--- src/rtl/packet_receiver_if.sv ---
// packet_receiver_if: flit handshake between the switch local port and the receiver
interface packet_receiver_if #(
   parameter int DATA_SIZE = 8,
   parameter int ADDR_SIZE = 4
);
   localparam int FLIT_SIZE = DATA_SIZE + ADDR_SIZE + 1;
   logic [FLIT_SIZE-1:0] data_i;
   logic                 wr_ready_in;
   logic                 r_ready_out;
   modport master (output data_i, output wr_ready_in, input r_ready_out);
   modport slave  (input data_i, input wr_ready_in, output r_ready_out);
endinterface

--- src/rtl/packet_receiver.sv ---
// packet_receiver: reassembles switch flits into packets, checks address/length, keeps counts
module packet_receiver #(
   parameter int DATA_SIZE      = 8,
   parameter int ADDR_SIZE      = 4,
   parameter int ADDR           = 0,
   parameter int MAX_PACK_LEN   = 8,
   parameter int READ_DELAY     = 0,
   parameter int EXPECTED_PACKS = 0,
   localparam int FLIT_SIZE     = DATA_SIZE + ADDR_SIZE + 1,
   localparam int LEN_W         = $clog2(MAX_PACK_LEN + 1)
) (
   input  logic                 clk,
   input  logic                 a_rst,
   packet_receiver_if.slave     bus,
   output logic [31:0]          recv_packs,
   output logic [31:0]          recv_flits,
   output logic [15:0]          err_cnt,
   output logic                 err_flag,
   output logic [LEN_W-1:0]     last_len,
   output logic [DATA_SIZE-1:0] last_data,
   output logic                 pkt_done,
   output logic                 all_recv
);
   typedef enum logic [1:0] {IDLE, BODY, HOLD} state_t;
   localparam logic [7:0] DLY_M1  = 8'(READ_DELAY - 1);
   localparam bit         HAS_DLY = READ_DELAY != 0;
   state_t                 r_state, w_next;
   logic                   r_ready;
   logic [7:0]             r_dly;
   logic [LEN_W-1:0]       r_cnt, w_cnt1;
   logic [ADDR_SIZE-1:0]   r_cur_addr, w_addr;
   logic                   r_perr, r_serr;
   logic [31:0]            r_recv_packs, r_recv_flits;
   logic [15:0]            r_err_cnt;
   logic                   r_err_flag, r_pkt_done;
   logic [LEN_W-1:0]       r_last_len;
   logic [DATA_SIZE-1:0]   r_last_data, w_data;
   logic                   w_tail, w_acc, w_head, w_aerr, w_serr, w_lerr, w_close, w_bad;
   logic [1:0]             w_nerr;
   logic [16:0]            w_err_sum;
   // Decode the flit, classify its errors and pick the next FSM state
   always_comb begin
      w_tail    = bus.data_i[FLIT_SIZE-1];
      w_addr    = bus.data_i[DATA_SIZE +: ADDR_SIZE];
      w_data    = bus.data_i[DATA_SIZE-1:0];
      w_acc     = bus.wr_ready_in && r_ready;
      w_head    = r_state == IDLE;
      w_cnt1    = w_head ? LEN_W'(1) : r_cnt + LEN_W'(1);
      w_aerr    = w_head && (w_addr != ADDR_SIZE'(ADDR));
      w_serr    = !w_head && !r_serr && (w_addr != r_cur_addr);
      w_lerr    = !w_tail && (w_cnt1 == LEN_W'(MAX_PACK_LEN));
      w_close   = w_tail || w_lerr;
      w_bad     = (!w_head && r_perr) || w_aerr || w_serr || w_lerr;
      w_nerr    = 2'(w_aerr) + 2'(w_serr) + 2'(w_lerr);
      w_err_sum = {1'b0, r_err_cnt} + 17'(w_nerr);
      w_next    = r_state;
      if (r_state == HOLD)
         w_next = (r_dly == 8'd0) ? ((r_cnt != '0) ? BODY : IDLE) : HOLD;
      else if (w_acc)
         w_next = HAS_DLY ? HOLD : (w_close ? IDLE : BODY);
   end
   // FSM state register
   always_ff @(posedge clk or posedge a_rst) begin
      if (a_rst) r_state <= IDLE;
      else       r_state <= w_next;
   end
   // Registered ready and throttle down-counter; ready drops on the accepting edge
   always_ff @(posedge clk or posedge a_rst) begin
      if (a_rst) begin
         r_ready <= 1'b0;
         r_dly   <= 8'd0;
      end else begin
         r_ready <= w_next != HOLD;
         r_dly   <= w_acc ? DLY_M1 : (r_state == HOLD ? r_dly - 8'd1 : r_dly);
      end
   end
   // Packet bookkeeping and statistics, all updated on the accepting edge
   always_ff @(posedge clk or posedge a_rst) begin
      if (a_rst) begin
         r_cnt        <= '0;
         r_cur_addr   <= '0;
         r_perr       <= 1'b0;
         r_serr       <= 1'b0;
         r_recv_packs <= '0;
         r_recv_flits <= '0;
         r_err_cnt    <= '0;
         r_err_flag   <= 1'b0;
         r_last_len   <= '0;
         r_last_data  <= '0;
         r_pkt_done   <= 1'b0;
      end else begin
         r_pkt_done <= 1'b0;
         if (w_acc) begin
            r_recv_flits <= r_recv_flits + 32'd1;
            r_last_data  <= w_data;
            r_cur_addr   <= w_head ? w_addr : r_cur_addr;
            r_cnt        <= w_close ? '0 : w_cnt1;
            r_perr       <= !w_close && w_bad;
            r_serr       <= !w_close && (w_serr || (!w_head && r_serr));
            r_err_cnt    <= w_err_sum[16] ? 16'hFFFF : w_err_sum[15:0];
            r_err_flag   <= r_err_flag || (w_nerr != 2'd0);
            if (w_close) begin
               r_last_len   <= w_cnt1;
               r_pkt_done   <= 1'b1;
               r_recv_packs <= r_recv_packs + 32'(!w_bad);
            end
         end
      end
   end
   assign bus.r_ready_out = r_ready;
   assign recv_packs      = r_recv_packs;
   assign recv_flits      = r_recv_flits;
   assign err_cnt         = r_err_cnt;
   assign err_flag        = r_err_flag;
   assign last_len        = r_last_len;
   assign last_data       = r_last_data;
   assign pkt_done        = r_pkt_done;
   assign all_recv        = (EXPECTED_PACKS != 0) && (r_recv_packs >= 32'(EXPECTED_PACKS));
endmodule

--- src/flat_wrapper.sv ---
// flat-port wrapper written by rule: the top's interface ports become plain ports
module packet_receiver_flat 
#(
   parameter int DATA_SIZE      = 8,
   parameter int ADDR_SIZE      = 4,
   parameter int ADDR           = 0,
   parameter int MAX_PACK_LEN   = 8,
   parameter int READ_DELAY     = 0,
   parameter int EXPECTED_PACKS = 0,
   localparam int FLIT_SIZE     = DATA_SIZE + ADDR_SIZE + 1,
   localparam int LEN_W         = $clog2(MAX_PACK_LEN + 1)
)
  (clk, a_rst, recv_packs, recv_flits, err_cnt, err_flag, last_len, last_data, pkt_done, all_recv, bus_data_i, bus_wr_ready_in, bus_r_ready_out);
  packet_receiver_if #(.DATA_SIZE(DATA_SIZE), .ADDR_SIZE(ADDR_SIZE)) bus_i ();
  input  logic clk;
  input  logic a_rst;
  output logic [31:0] recv_packs;
  output logic [31:0] recv_flits;
  output logic [15:0] err_cnt;
  output logic err_flag;
  output logic [LEN_W-1:0] last_len;
  output logic [DATA_SIZE-1:0] last_data;
  output logic pkt_done;
  output logic all_recv;
  input wire logic [$bits(bus_i.data_i)-1:0] bus_data_i;
  input wire logic [$bits(bus_i.wr_ready_in)-1:0] bus_wr_ready_in;
  output wire logic [$bits(bus_i.r_ready_out)-1:0] bus_r_ready_out;
  assign bus_i.data_i = bus_data_i;
  assign bus_i.wr_ready_in = bus_wr_ready_in;
  assign bus_r_ready_out = bus_i.r_ready_out;
  packet_receiver #(.DATA_SIZE(DATA_SIZE), .ADDR_SIZE(ADDR_SIZE), .ADDR(ADDR), .MAX_PACK_LEN(MAX_PACK_LEN), .READ_DELAY(READ_DELAY), .EXPECTED_PACKS(EXPECTED_PACKS)) u_core (.clk(clk), .a_rst(a_rst), .bus(bus_i), .recv_packs(recv_packs), .recv_flits(recv_flits), .err_cnt(err_cnt), .err_flag(err_flag), .last_len(last_len), .last_data(last_data), .pkt_done(pkt_done), .all_recv(all_recv));
endmodule
--- config.mk ---
export PLATFORM = ihp-sg13g2
export DESIGN_NAME = packet_receiver_flat
export DESIGN_NICKNAME = d
export VERILOG_FILES = /design/src/rtl/packet_receiver_if.sv /design/src/rtl/packet_receiver.sv /design/src/flat_wrapper.sv
export SDC_FILE = /design/constraint.sdc
export NUM_CORES = 1
export LEC_CHECK = 0
export BUFFER_PORTS_ARGS = -buffer_cell sg13g2_buf_2
export CAP_MARGIN = 25
export CORE_MARGIN = 20
export CORE_UTILIZATION = 25
export DETAILED_ROUTE_END_ITERATION = 12
export PLACE_DENSITY = 0.55
export SETUP_SLACK_MARGIN = 0.2
export SKIP_LAST_GASP = 1
export SLEW_MARGIN = 20
export SYNTH_ARGS = -nofsm -noshare
export SYNTH_HDL_FRONTEND = slang
export SYNTH_SLANG_ARGS = --single-unit
export TNS_END_PERCENT = 10
--- constraint.sdc ---
create_clock -name clk -period 7.4 [get_ports clk]
set_input_delay 1.48 -clock clk [delete_from_list [all_inputs] [get_ports clk]]
set_output_delay 1.48 -clock clk [all_outputs]
set_load 0.01 [all_outputs]
Word level (Yosys, flattened, before mapping)
Index checks and enable logic that the tools add are counted.
{"block": "totals", "output_inout_bits": 96, "inputBits": 16, "register_bits": 115}
{"block": "classes", "n_reduce_logical": 28, "n_eq_ne": 4, "mux": 12, "n_addsub": 7}
{"operator": "32-bit by 1-bit adder with 32-bit output", "count": 1}
{"operator": "32-bit by 1-bit adder with 32-bit output, second input constant", "count": 1}
{"operator": "16-bit by 2-bit adder with 17-bit output", "count": 1}
{"operator": "16-bit 2-to-1 mux", "count": 1}
{"operator": "8-bit 2-to-1 mux", "count": 2}
{"operator": "1-bit logical AND", "count": 9}
{"operator": "8-bit logical NOT", "count": 1}
{"operator": "4-bit 2-to-1 mux", "count": 2}
{"operator": "4-bit nonzero test", "count": 2}
{"operator": "8-bit by 1-bit subtractor with 8-bit output, second input constant", "count": 1}
{"operator": "1-bit logical OR", "count": 6}
{"operator": "2-bit 2-to-1 mux", "count": 3}
{"operator": "1-bit logical NOT", "count": 5}
{"operator": "4-bit by 1-bit adder with 4-bit output, second input constant", "count": 1}
{"operator": "4-bit == test, second input constant", "count": 1}
{"operator": "1-bit 2-to-1 mux", "count": 4}
{"operator": "4-bit != test", "count": 1}
{"operator": "2-bit AND reduction", "count": 2}
{"operator": "2-bit nonzero test", "count": 2}
{"operator": "1-bit by 1-bit adder with 2-bit output", "count": 1}
{"operator": "2-bit by 1-bit adder with 2-bit output", "count": 1}
{"operator": "2-bit == test, second input constant", "count": 1}
{"operator": "2-bit logical NOT", "count": 1}
{"operator": "2-bit != test, second input constant", "count": 1}

Depth between registers and ports, before layout
Gate-level depths: netlist of run 1.
{"block": "depth", "ltp_word": 9, "ltp_mapped": 10, "ltp_nobuf": 6}

Worst setup path before layout of run 1
Ideal clock, no wire load.
{"block": "synth_path", "path_kind": "input to register", "startpoint": "input bus_wr_ready_in", "endpoint": "register u_core.r_recv_flits[30] (netlist: u_core.recv_flits[30])", "setup_slack_ps": 4787, "path_buffers": 1, "t_arrival_ps": 2490, "path_stages": 7, "path_cell_list": "nand4_1 -> nor4_2 -> nand4_1 -> buf_2 -> nor2_2 -> nand4_1 -> xnor2_1"}
{"block": "synth_via", "elab_chain_cells": 1}
{"item": "start: declaration", "line": "flat_wrapper.sv:26", "source": "input wire logic [$bits(bus_i.wr_ready_in)-1:0] bus_wr_ready_in;"}
{"item": "1-bit logical AND", "line": "packet_receiver.sv:46", "source": "w_acc = bus.wr_ready_in && r_ready;"}
{"item": "end signal: assignment", "line": "packet_receiver.sv:94", "source": "r_recv_flits <= r_recv_flits + 32'd1;"}
{"item": "end: declaration", "line": "packet_receiver.sv:33", "source": "logic [31:0] r_recv_packs, r_recv_flits;"}
No other way between the ends.
A chain may end at the register's enable or synchronous reset.

Worst setup path after layout of run 1
{"block": "layout_path", "startpoint": "input bus_data_i[10]", "endpoint": "register u_core.r_recv_packs[12] (netlist: u_core.recv_packs[12])"}
{"block": "layout_via", "elab_chain_cells": 7, "elab_cells_between_ends": 9, "cone_classes": "add/sub (1); eq/ne (1); reduce/logical (7)"}
{"item": "start: declaration", "line": "flat_wrapper.sv:25", "source": "input wire logic [$bits(bus_i.data_i)-1:0] bus_data_i;"}
{"item": "4-bit nonzero test", "line": "packet_receiver.sv:49", "source": "w_aerr = w_head && (w_addr != ADDR_SIZE'(ADDR));"}
{"item": "1-bit logical AND", "line": "packet_receiver.sv:49"}
{"item": "1-bit logical OR", "line": "packet_receiver.sv:53", "source": "w_bad = (!w_head && r_perr) || w_aerr || w_serr || w_lerr;"}
{"item": "1-bit logical OR * (2 in series)", "line": "packet_receiver.sv:53"}
{"item": "1-bit logical NOT *", "line": "packet_receiver.sv:105", "source": "r_recv_packs <= r_recv_packs + 32'(!w_bad);"}
{"item": "32-bit by 1-bit adder with 32-bit output *", "line": "packet_receiver.sv:105"}
{"item": "end signal: assignment", "line": "packet_receiver.sv:105"}
{"item": "end: declaration", "line": "packet_receiver.sv:33"}
Mark *: on every way between the ends. The rest lies on a longest branch, timed or not.

==> results.sh, run 1 <==
export IMPL_regArea_sq_mm=0.00563
export IMPL_synth_cell_types=32
export IMPL_peakVddDrop_uv=2370
export IMPL_cts_inserted_buffers=49
export IMPL_hpwl_microns=14200
export IMPL_synth_main_ff_cell="dfrbpq_1"
export IMPL_cp_slowest_cell="a22oi_1"
export IMPL_dpl_instance_area_sq_mm=0.0105
export IMPL_fin_crit_ns=2.68
export IMPL_dr_pass1_iters=4
export IMPL_grt_pass1_wl_microns=28900
export IMPL_drc_errors=0
export IMPL_final_common_cell="dfrbpq_1"
export IMPL_synth_cells=479
export IMPL_violations="fanout limit"
export IMPL_cts_setup_buffers=0
export IMPL_antenna_left=0
export IMPL_arrival_ns=2.92
export IMPL_multi_input_area_sq_mm=0.00361
export IMPL_dieArea_sq_mm=0.0557
export IMPL_ys_warn_count=1
export IMPL_port_buffers=110
export IMPL_cts_root_buf="buf_8"
export IMPL_crit_family="simple AND/OR/NAND/NOR gates"
export IMPL_cts_repair_resized=0
export IMPL_worstSetupPathType="primary input to flop"
export IMPL_cts_hold_buf=0
export IMPL_synthesis_area_sq_mm=0.00961
export IMPL_fin_tns_setup_ns=0
export IMPL_fin_crit_sh_pct=36.2
export IMPL_cp_required_ns=7.64
export IMPL_grt_pass1_vias=4142
export IMPL_p_leak_nw=1680
export IMPL_critical_path_endpoint_type="flop"
export IMPL_clk_pin_slew_ns=0.02
export IMPL_htreeDepth=5
export IMPL_synth_nets=495
export IMPL_clk_latency_ns=0.36
export IMPL_cts_buffer_depth=3
export IMPL_min_path_type="flop to flop"
export IMPL_cap_viol_max_count=0
export IMPL_ys_seq_area_share_pct=58.6
export IMPL_fin_skew_ns=0.00682
export IMPL_metal3_usage_pct=8.15
export IMPL_filler_cell_count=2452
export IMPL_cts_tree="built"
export IMPL_die_h_microns=236
export IMPL_critPathMaxFanout=8
export IMPL_tightest_slew_ns=0.341
export IMPL_grt_busiest_layer="Metal2"
export IMPL_syn_avg_cell_area_sq_um=20.1
export IMPL_drive_above_1_share_pct=25.1
export IMPL_drv_slew=0
export IMPL_power_density_mw_per_mm2=164
export IMPL_metal4_usage_pct=0
export IMPL_synth_seq_cells=115
export IMPL_clock_sinks=115
export IMPL_hold_viol=0
export IMPL_globalRoutemetal2Util_pct=10.4
export IMPL_antenna_cells=0
export IMPL_finalSetupViolations=0
export IMPL_die_w_microns=236
export IMPL_final_nets=663
export IMPL_mostFrequentLayoutCells="dfrbpq_1 (115), buf_2 (110), xnor2_1 (69), nand2_1 (45), nand3_1 (42)"
export IMPL_initial_core_util_pct=25.5
export IMPL_status="finished with violations"
export IMPL_taps=0
export IMPL_critPathBufInv=2
export IMPL_rsz0062_at_grt="no"
export IMPL_drv_fanout=1
export IMPL_totalPowerFinal_mw=1.98
export IMPL_routed_via_density=5.74
export IMPL_gp_congestion=0.495
export IMPL_gr_total_overflow=0
export IMPL_critPathMaxStageDelay_ns=0.35
export IMPL_grt_max_degree=17
export IMPL_avgRoutedWirePerCell_microns=28.8
export IMPL_ioPinCount=112
export IMPL_grt_total_usage_pct=4.59
export IMPL_start_kind="primary input"
export IMPL_relSlewSlack_pct=86.4
export IMPL_vias=3774
export IMPL_finalWirelength_microns=18900
export IMPL_areaGrowthSynthToFinish_pct=26.1
export IMPL_fin_area_sq_mm=0.0121
export IMPL_coreArea_sq_mm=0.0378
export IMPL_rows=51
export IMPL_antenna_found_initial=0
export IMPL_fmaxAchievable_mhz=373
export IMPL_drt_iter0_drc=124
export IMPL_crit_chain="buf_2, xnor2_1, nand4_1, a22oi_1, and4_1, buf_1, nand4_1, xnor2_1"
## synthesized netlist by cell type, types with 3 or more instances
cell type / instances / area share (%)
xor2_1: 12 / 1.8
or3_1: 4 / 0.53
buf_2: 7 / 0.66
mux2_1: 16 / 3.0
o21ai_1: 18 / 1.7
or2_1: 5 / 0.47
nand2b_1: 5 / 0.47
buf_4: 3 / 0.45
nor2b_1: 3 / 0.28
nor2_1: 17 / 1.3
and4_1: 9 / 1.4
xnor2_1: 69 / 10
nand2_1: 45 / 3.4
nor3_1: 8 / 0.76
a21oi_1: 17 / 1.6
and2_1: 13 / 1.2
nand3_1: 42 / 4.0
nand4_1: 27 / 3.1
buf_1: 6 / 0.45
inv_1: 16 / 0.91
buf_8: 5 / 1.2
and3_1: 3 / 0.40
dfrbpq_1: 115 / 59
## final timing paths
kind                                        from               endpoint  slack, ns  depth (start not counted)
setup / recovery                  bus_data_i[10]  u_core.recv_packs[12]       4.72                          8
hold reg to reg            u_core.recv_packs[31]  u_core.recv_packs[31]       0.28                          1
setup reg to reg                 u_core.r_cnt[1]      u_core.err_cnt[3]       5.54                          7
hold / removal             u_core.recv_packs[31]  u_core.recv_packs[31]       0.28                          1
min in group asynchronous                  a_rst        u_core.r_dly[4]       1.45                          2
max in group asynchronous                  a_rst   u_core.recv_packs[8]       4.85                          7
## state kept, by name, indices dropped and copies added (netlist names)
register / cells
u_core.recv_packs: 32
u_core.bus.r_ready_out: 1
u_core.err_flag: 1
u_core.r_serr: 1
u_core.last_data: 8
u_core.pkt_done: 1
u_core.r_dly: 8
u_core.r_cnt: 4
u_core.r_state: 2
u_core.last_len: 4
u_core.recv_flits: 32
u_core.r_cur_addr: 4
u_core.err_cnt: 16
u_core.r_perr: 1
## final cells by class
type / count / share of cell area, %
flip-flops and latches: 115 / 46.5
multi-input cells: 326 / 29.8
clock buffers: 49 / 12.4
repair buffers: 138 / 9.91
inverters: 16 / 0.719
clock inverters: 13 / 0.584
tie cells: 1 / 0.0599
## metal layers
layer   vias to the layer above  routed length, microns  share of wire [%]
Metal1                     2077                       -                  -
Metal2                     1675                    9630                 51
Metal3                       22                    9210                 49
Metal4                        0                     105               0.55
Metal5                        -                       0                  0
## cell families (layout without fill, tap and decap cells)
family	after synthesis	count (layout)	share of synthesized area, %
other	1	1	0.0755
AOI/OAI and AO/OA	39	39	3.81
and+or+nand+nor	190	190	18.5
muxes	16	16	3.02
xor gates and xnor gates	81	81	12.2
DFF	115	115	58.6
buffers and inverters	37	216	3.70
## stage by stage
stage,hold slack [ns],worst slack [ns],utilization [%],std cells
after CTS,0.278,4.72,32.1,658
after detailed placement,0.272,4.33,27.9,596
final,0.275,4.72,32.1,658
after global placement,0.269,4.34,27.9,596
after global routing,0.288,4.56,32.1,658
after floorplan,0.272,3.74,-,479
## power by group
part	total, mW	switching [mW]	internal [mW]
clock network	0.903	0.257	0.645
logic	0.130	0.0683	0.0618
registers	0.951	0.0418	0.909
total	1.98	0.367	1.62
Power figures use the tool's default switching activity.
==> run 2: changes to the inputs <==
--- a/config.mk
+++ b/config.mk
@@ -5,6 +5,7 @@
 export SDC_FILE = /design/constraint.sdc
 export NUM_CORES = 1
 export LEC_CHECK = 0
+export ABC_AREA = 1
 export BUFFER_PORTS_ARGS = -buffer_cell sg13g2_buf_2
 export CAP_MARGIN = 25
 export CORE_MARGIN = 20
==> constraint.sdc (replaced) <==
create_clock -name clk -period 2.7 [get_ports clk]
set_input_delay 0.54 -clock clk [delete_from_list [all_inputs] [get_ports clk]]
set_output_delay 0.54 -clock clk [all_outputs]
set_load 0.01 [all_outputs]
==> run 2 against run 1 <==
  * The flow still finishes with violations (fanout limit)
  * Sequential share of layout area grew 0.79 points
  * Largest cell class unchanged
  * Via count is 1.6% lower
  * Die area down 3.5%
  * Area after synthesis is 4.2% lower
  * Critical path type is now flop to flop
  * Synthesized cell count rose by 1.9%
  * Final cell count increased by 3.5%
  * Worst hold slack improved by 0.011 ns
==> results.sh, run 2 <==
export IMPL_status="finished with violations"
export IMPL_violations="fanout limit"
export IMPL_dpl_instance_area_sq_mm=0.0103
export IMPL_avgRoutedWirePerCell_microns=26.2
export IMPL_routed_via_density=5.46
export IMPL_drv_fanout=1
export IMPL_fin_crit_ns=1.98
export IMPL_areaGrowthSynthToFinish_pct=29.5
export IMPL_netlist_top_cells_area="dfrbpq_1 (61%), xnor2_1 (5.5%), nand2_1 (4.7%)"
export IMPL_grt_total_usage_pct=4.56
export IMPL_antenna_cells=0
export IMPL_start_kind="flop"
export IMPL_cts_inserted_buffers=49
export IMPL_drive_above_1_share_pct=25.4
export IMPL_synth_commonest_cells="dfrbpq_1 (115), nand2_1 (59), inv_1 (55)"
export IMPL_arrival_ns=2.22
export IMPL_die_w_microns=232
export IMPL_fin_area_sq_mm=0.0119
export IMPL_synth_seq_cells=115
export IMPL_wl_metal3_microns=8290
export IMPL_route_metal4_wl_microns=20
export IMPL_critical_path_endpoint_type="flop"
export IMPL_filler_cell_count=2386
export IMPL_dieArea_sq_mm=0.0537
export IMPL_synthesis_area_sq_mm=0.00920
export IMPL_yosysTopAreaCell="dfrbpq_1"
export IMPL_port_buffers=110
export IMPL_drc_errors=0
export IMPL_p_sw_share_pct=15.2
export IMPL_p_leak_nw=1590
export IMPL_gp_congestion=0.526
export IMPL_fin_tns_setup_ns=0
export IMPL_comb_power_share_pct=0.9
export IMPL_cts_hold_buf=0
export IMPL_drv_slew=0
export IMPL_grt_pass1_vias=4149
export IMPL_rows=50
export IMPL_synth_top_area_share_pct=61.2
export IMPL_htreeDepth=5
export IMPL_worstSetupPathType="flop to flop"
export IMPL_grt_max_degree=17
export IMPL_mostFrequentLayoutCells="dfrbpq_1 (115), buf_2 (111), inv_1 (67), nand2_1 (59), nor2_1 (36)"
export IMPL_antenna_found_initial=0
export IMPL_rsz0062_at_grt="no"
export IMPL_fmaxAchievable_mhz=505
export IMPL_ioPinCount=112
export IMPL_p_switching_mw=0.724
export IMPL_pwr_share_clk_pct=51.7
export IMPL_internal_power_mw=4.03
export IMPL_power_density_mw_per_mm2=400
export IMPL_hold_viol=0
export IMPL_finalWirelength_microns=17800
export IMPL_fin_crit_sh_pct=73.4
export IMPL_cts_tree="built"
export IMPL_min_path_type="flop to flop"
export IMPL_tightest_slew_ns=0.345
export IMPL_grt_pass1_wl_microns=28000
export IMPL_drt_iter0_drc=109
export IMPL_clock_sinks=115
export IMPL_peakVddDrop_uv=7580
export IMPL_placed_cells_incl_taps=619
export IMPL_cp_required_ns=2.94
export IMPL_ys_warn_count=1
export IMPL_wl_metal2_microns=9530
export IMPL_dr_pass1_iters=4
export IMPL_taps=0
export IMPL_hpwl_microns=13600
export IMPL_ys_seq_area_share_pct=61.2
export IMPL_synth_nets=504
export IMPL_post_place_ws_ns=0.340
export IMPL_cts_buffer_depth=3
export IMPL_fin_hold_ws_ns=0.286
export IMPL_die_h_microns=232
export IMPL_antenna_left=0
export IMPL_synth_cells=488
export IMPL_coreArea_sq_mm=0.0362
export IMPL_clk_pin_slew_ns=0.02
export IMPL_fin_cells=681
export IMPL_gr_total_overflow=0
export IMPL_layout_setup_ws_ns=0.719
export IMPL_cap_viol_max_count=0
export IMPL_synth_main_ff_cell="dfrbpq_1"
export IMPL_finalSetupViolations=0
export IMPL_synth_cell_types=30
export IMPL_cts_root_buf="buf_8"
export IMPL_cts_repair_resized=0
export IMPL_cts_setup_buffers=0
export IMPL_final_common_cell="dfrbpq_1"
export IMPL_relSlewSlack_pct=86.2
export IMPL_seq_power_share_pct=47.4
export IMPL_critPathMaxFanout=8
export IMPL_synth_most_common_cell="dfrbpq_1"
export IMPL_clk_latency_ns=0.37
export IMPL_vias=3715
export IMPL_final_nets=686
export IMPL_syn_avg_cell_area_sq_um=18.9
export IMPL_initial_core_util_pct=25.4
export IMPL_fin_skew_ns=0.00555
## run 2: changes by cell type in the layout (fill, tap and decap cells not counted), sizes merged, moves of 5 or more
cell / delta
inv: +39
xnor2: -34
nor2: +21
nand4: -20
nand2: +17
nand3: -16
nor2b: +14
and2: -10
nor3: +10
and4: -9
xor2: +9
a21oi: +8
or2: -5
## run 2: routing by layer
metal	vias to the layer above	share of wire, %	track usage [%]
Metal1	2061	-	-
Metal2	1644	53	10.7
Metal3	10	46	7.83
Metal4	0	0.11	0
Metal5	-	0	0
## run 2: stage by stage
stage          total power, mW  util (%)
2_1_floorplan             2.30         -
3_3_place_gp              2.32      28.6
3_5_place_dp              2.32      28.6
4_1_cts                   4.80      32.9
5_1_grt                   4.89      32.9
6_report                  4.76      32.9
## run 2: power groups by stage
stage	logic [mW]	clock network (mW)	registers [mW]
4_1_cts	0.0429	2.50	2.26
3_3_place_gp	0.0425	0	2.27
2_1_floorplan	0.0195	0	2.28
6_report	0.0413	2.46	2.26
5_1_grt	0.0467	2.59	2.26
3_5_place_dp	0.0425	0	2.27
## run 2: kinds of logic after synthesis
kind of cell | after synthesis | synth area share (%)
simple gates | 191 | 18.0
flops | 115 | 61.2
buf+inv | 62 | 3.96
xor+xnor | 56 | 8.83
compound gates | 48 | 4.93
mux | 15 | 2.96
other cells | 1 | 0.0789
## run 2: final cells by class
type | count | area, sq um | share of cell area [%]
clock buffers | 49 | 1500 | 12.6
multi-input cells | 310 | 3200 | 26.8
tie cells | 1 | 7.26 | 0.0609
clock inverters | 13 | 70.8 | 0.594
flip-flops and latches | 115 | 5630 | 47.3
inverters | 55 | 301 | 2.53
repair buffers | 138 | 1200 | 10.1
## run 2: worst paths after layout
path | startpoint | end | slack (ns) | cells after the start
setup / recovery | u_core.r_cnt[0] | u_core.recv_packs[31] | 0.72 | 11
max in group asynchronous | a_rst | u_core.recv_flits[15] | 1.56 | 5
hold reg to reg | u_core.recv_flits[31] | u_core.recv_flits[31] | 0.29 | 1
setup reg to reg | u_core.r_cnt[0] | u_core.recv_packs[31] | 0.72 | 11
hold / removal | u_core.recv_flits[31] | u_core.recv_flits[31] | 0.29 | 1
min in group asynchronous | a_rst | u_core.recv_flits[20] | 0.61 | 3
## run 2: critical path, cell delays in order, from the launching register on
cell	delay, ns
dfrbpq_1	0.21
nand2_2	0.08
nor2_2	0.08
nand3_1	0.17
a21oi_2	0.21
nand4_1	0.15
buf_1	0.21
nor3_2	0.16
nand4_1	0.27
nor3_2	0.17
nand3_1	0.10
nand2_1	0.06
==> run 3: changes to the inputs <==
--- a/config.mk
+++ b/config.mk
@@ -5,13 +5,13 @@
 export SDC_FILE = /design/constraint.sdc
 export NUM_CORES = 1
 export LEC_CHECK = 0
-export ABC_AREA = 1
+export ABC_AREA = 0
 export BUFFER_PORTS_ARGS = -buffer_cell sg13g2_buf_2
 export CAP_MARGIN = 25
 export CORE_MARGIN = 20
 export CORE_UTILIZATION = 25
 export DETAILED_ROUTE_END_ITERATION = 12
-export PLACE_DENSITY = 0.55
+export PLACE_DENSITY = 0.56
 export SETUP_SLACK_MARGIN = 0.2
 export SKIP_LAST_GASP = 1
 export SLEW_MARGIN = 20
==> constraint.sdc (replaced) <==
create_clock -name clk -period 1.59 [get_ports clk]
set_input_delay 0.318 -clock clk [delete_from_list [all_inputs] [get_ports clk]]
set_output_delay 0.318 -clock clk [all_outputs]
set_load 0.01 [all_outputs]
==> run 3 against run 2 <==
  * The flow still finishes with violations (fanout limit)
  * Via count grew 12%
  * Clock skew down 0.00072 ns
  * Worst hold slack worse by 0.13 ns
  * Global-route usage grew 0.20 points
  * Worst setup slack worse by 0.51 ns
  * Utilization is 1.9 points higher
  * Wire length is 12% higher
  * Critical path type unchanged
  * Largest cell class unchanged
  * Highest routed layer unchanged
==> results.sh, run 3 (synthesis results as in run 1) <==
export IMPL_grt_pass1_wl_microns=30300
export IMPL_min_path_type="primary input to flop"
export IMPL_antenna_cells=0
export IMPL_fin_tns_setup_ns=0
export IMPL_worstSetupPathType="flop to flop"
export IMPL_drv_fanout=1
export IMPL_final_nets=770
export IMPL_grt_total_usage_pct=4.76
export IMPL_clock_sinks=115
export IMPL_antenna_left=0
export IMPL_power_density_mw_per_mm2=711
export IMPL_areaGrowthSynthToFinish_pct=36.7
export IMPL_port_buffers=110
export IMPL_cap_viol_max_count=0
export IMPL_violations="fanout limit"
export IMPL_fin_crit_sh_pct=87.0
export IMPL_critPathMaxFanout=7
export IMPL_wl_metal3_microns=9500
export IMPL_ff2ff_setup_slack_ns=0.21
export IMPL_peakVddDrop_uv=9360
export IMPL_grt_max_degree=17
export IMPL_dieArea_sq_mm=0.0557
export IMPL_min_from="bus_data_i[5]"
export IMPL_taps=0
export IMPL_clk_pin_slew_ns=0.02
export IMPL_finalSetupViolations=0
export IMPL_drv_slew=0
export IMPL_cts_hold_buf=0
export IMPL_finalWirelength_microns=19900
export IMPL_drt_iter0_drc=155
export IMPL_fin_crit_ns=1.38
export IMPL_critPathBufInv=3
export IMPL_totalPowerFinal_mw=9.34
export IMPL_routed_via_density=5.46
export IMPL_wl_metal2_microns=10300
export IMPL_tightest_slew_ns=0.240
export IMPL_die_w_microns=236
export IMPL_cts_inserted_buffers=49
export IMPL_dr_pass1_iters=4
export IMPL_gp_congestion=0.497
export IMPL_r2r_end="u_core.recv_packs[11]"
export IMPL_clk_latency_ns=0.36
export IMPL_status="finished with violations"
export IMPL_critPathMaxStageDelay_ns=0.22
export IMPL_crit_family="simple AND/OR/NAND/NOR gates"
export IMPL_relSlewSlack_pct=90.4
export IMPL_fin_skew_ns=0.00483
export IMPL_arrival_ns=1.63
export IMPL_grt_pass1_vias=4502
export IMPL_antenna_found_initial=0
export IMPL_crit_chain="or2_1, buf_8, o21ai_1, a22oi_1, buf_8, and4_2, buf_2, nand3_1, xnor2_1"
export IMPL_drc_errors=0
export IMPL_die_h_microns=236
export IMPL_cp_slowest_cell="and4_2"
export IMPL_final_common_cell="buf_2"
export IMPL_rsz0062_at_grt="yes"
export IMPL_cts_buffer_depth=3
export IMPL_rr_startpoint="u_core.r_state[0]"
export IMPL_route_metal4_wl_microns=86
export IMPL_initial_core_util_pct=25.5
export IMPL_start_kind="flop"
export IMPL_gr_total_overflow=0
export IMPL_regArea_sq_mm=0.00566
export IMPL_whs_endpoint="u_core.last_data[5]"
export IMPL_fmaxAchievable_mhz=723
export IMPL_hpwl_microns=14600
export IMPL_mostFrequentLayoutCells="buf_2 (124), buf_1 (112), dfrbpq_1 (100), xnor2_1 (69), nand2_1 (45)"
export IMPL_drive_above_1_share_pct=28.6
export IMPL_vias=4179
export IMPL_p_leak_nw=1630
export IMPL_htreeDepth=5
export IMPL_rows=51
export IMPL_whs_path_depth=2
export IMPL_coreArea_sq_mm=0.0378
export IMPL_filler_cell_count=2405
export IMPL_critical_path_endpoint_type="flop"
export IMPL_ioPinCount=112
export IMPL_crit_top_cell="buf_8"
export IMPL_avgRoutedWirePerCell_microns=26.0
export IMPL_cp_required_ns=1.83
export IMPL_cts_tree="built"
export IMPL_multi_input_area_sq_mm=0.00367
export IMPL_cts_root_buf="buf_8"
export IMPL_hold_viol=0
export IMPL_rr_worst_depth=9
==> run 3: what timing repair did <==
item,in CTS,in global routing
gates resized for setup,7,31
endpoints found under the setup margin,54,68
setup buffers,38,23
endpoints found under the hold margin,0,0
pin swaps,11,26
==> run 3: stage by stage <==
stage	setup slack [ns]	utilization [%]	instance area [sq um]	cells	hold slack, ns
floorplan	0.139	-	9610	479	0.272
detailed placement	-0.0321	29.0	11000	642	0.276
finish	0.207	34.8	13100	765	0.153
CTS	0.175	34.0	12800	742	0.135
global placement	-0.0328	29.0	11000	642	0.272
global route	0.109	34.8	13100	765	0.121
==> run 3: metal layers <==
metal	global-route usage [%]	up-vias	part of all wire [%]
Metal5	0	-	0
Metal4	0	0	0.43
Metal3	8.36	22	48
Metal2	10.9	1857	52
Metal1	-	2300	-
==> run 3: power breakdown <==
group          switching, mW  internal [mW]  total (mW)
combinational          0.377          0.378       0.754
clock                   1.16           3.00        4.16
sequential             0.178           4.24        4.42
==> run 3: worst max path at each step <==
| stage | start | end | slack [ns] | cells after the start |
|---|---|---|---|---|
| floorplan | bus_wr_ready_in | u_core.recv_flits[30] | 0.14 | 7 |
| global placement | bus_data_i[8] | u_core.recv_packs[8] | -0.03 | 10 |
| detailed placement | bus_data_i[8] | u_core.recv_packs[13] | -0.03 | 10 |
| CTS | u_core.r_cnt[0] | u_core.err_cnt[5] | 0.17 | 8 |
| global route | u_core.r_cnt[0] | u_core.r_perr | 0.11 | 14 |
| finish | u_core.r_state[0] | u_core.recv_packs[11] | 0.21 | 9 |
==> run 3: area by class of cell <==
class,count,share of cell area (%)
Clock buffer,49,11.5
Clock inverter,13,0.539
Inverter,16,0.705
Multi-Input combinational cell,326,28.0
Sequential cell,115,43.1
Tie cell,1,0.0553
Timing Repair Buffer,245,16.2
==> run 3: worst reg2reg max path, stage by stage (launching register included) <==
cell,delay [ns]
dfrbpq_2,0.21
or2_1,0.12
buf_8,0.10
o21ai_1,0.08
a22oi_1,0.13
buf_8,0.11
and4_2,0.22
buf_2,0.10
nand3_1,0.09
xnor2_1,0.10
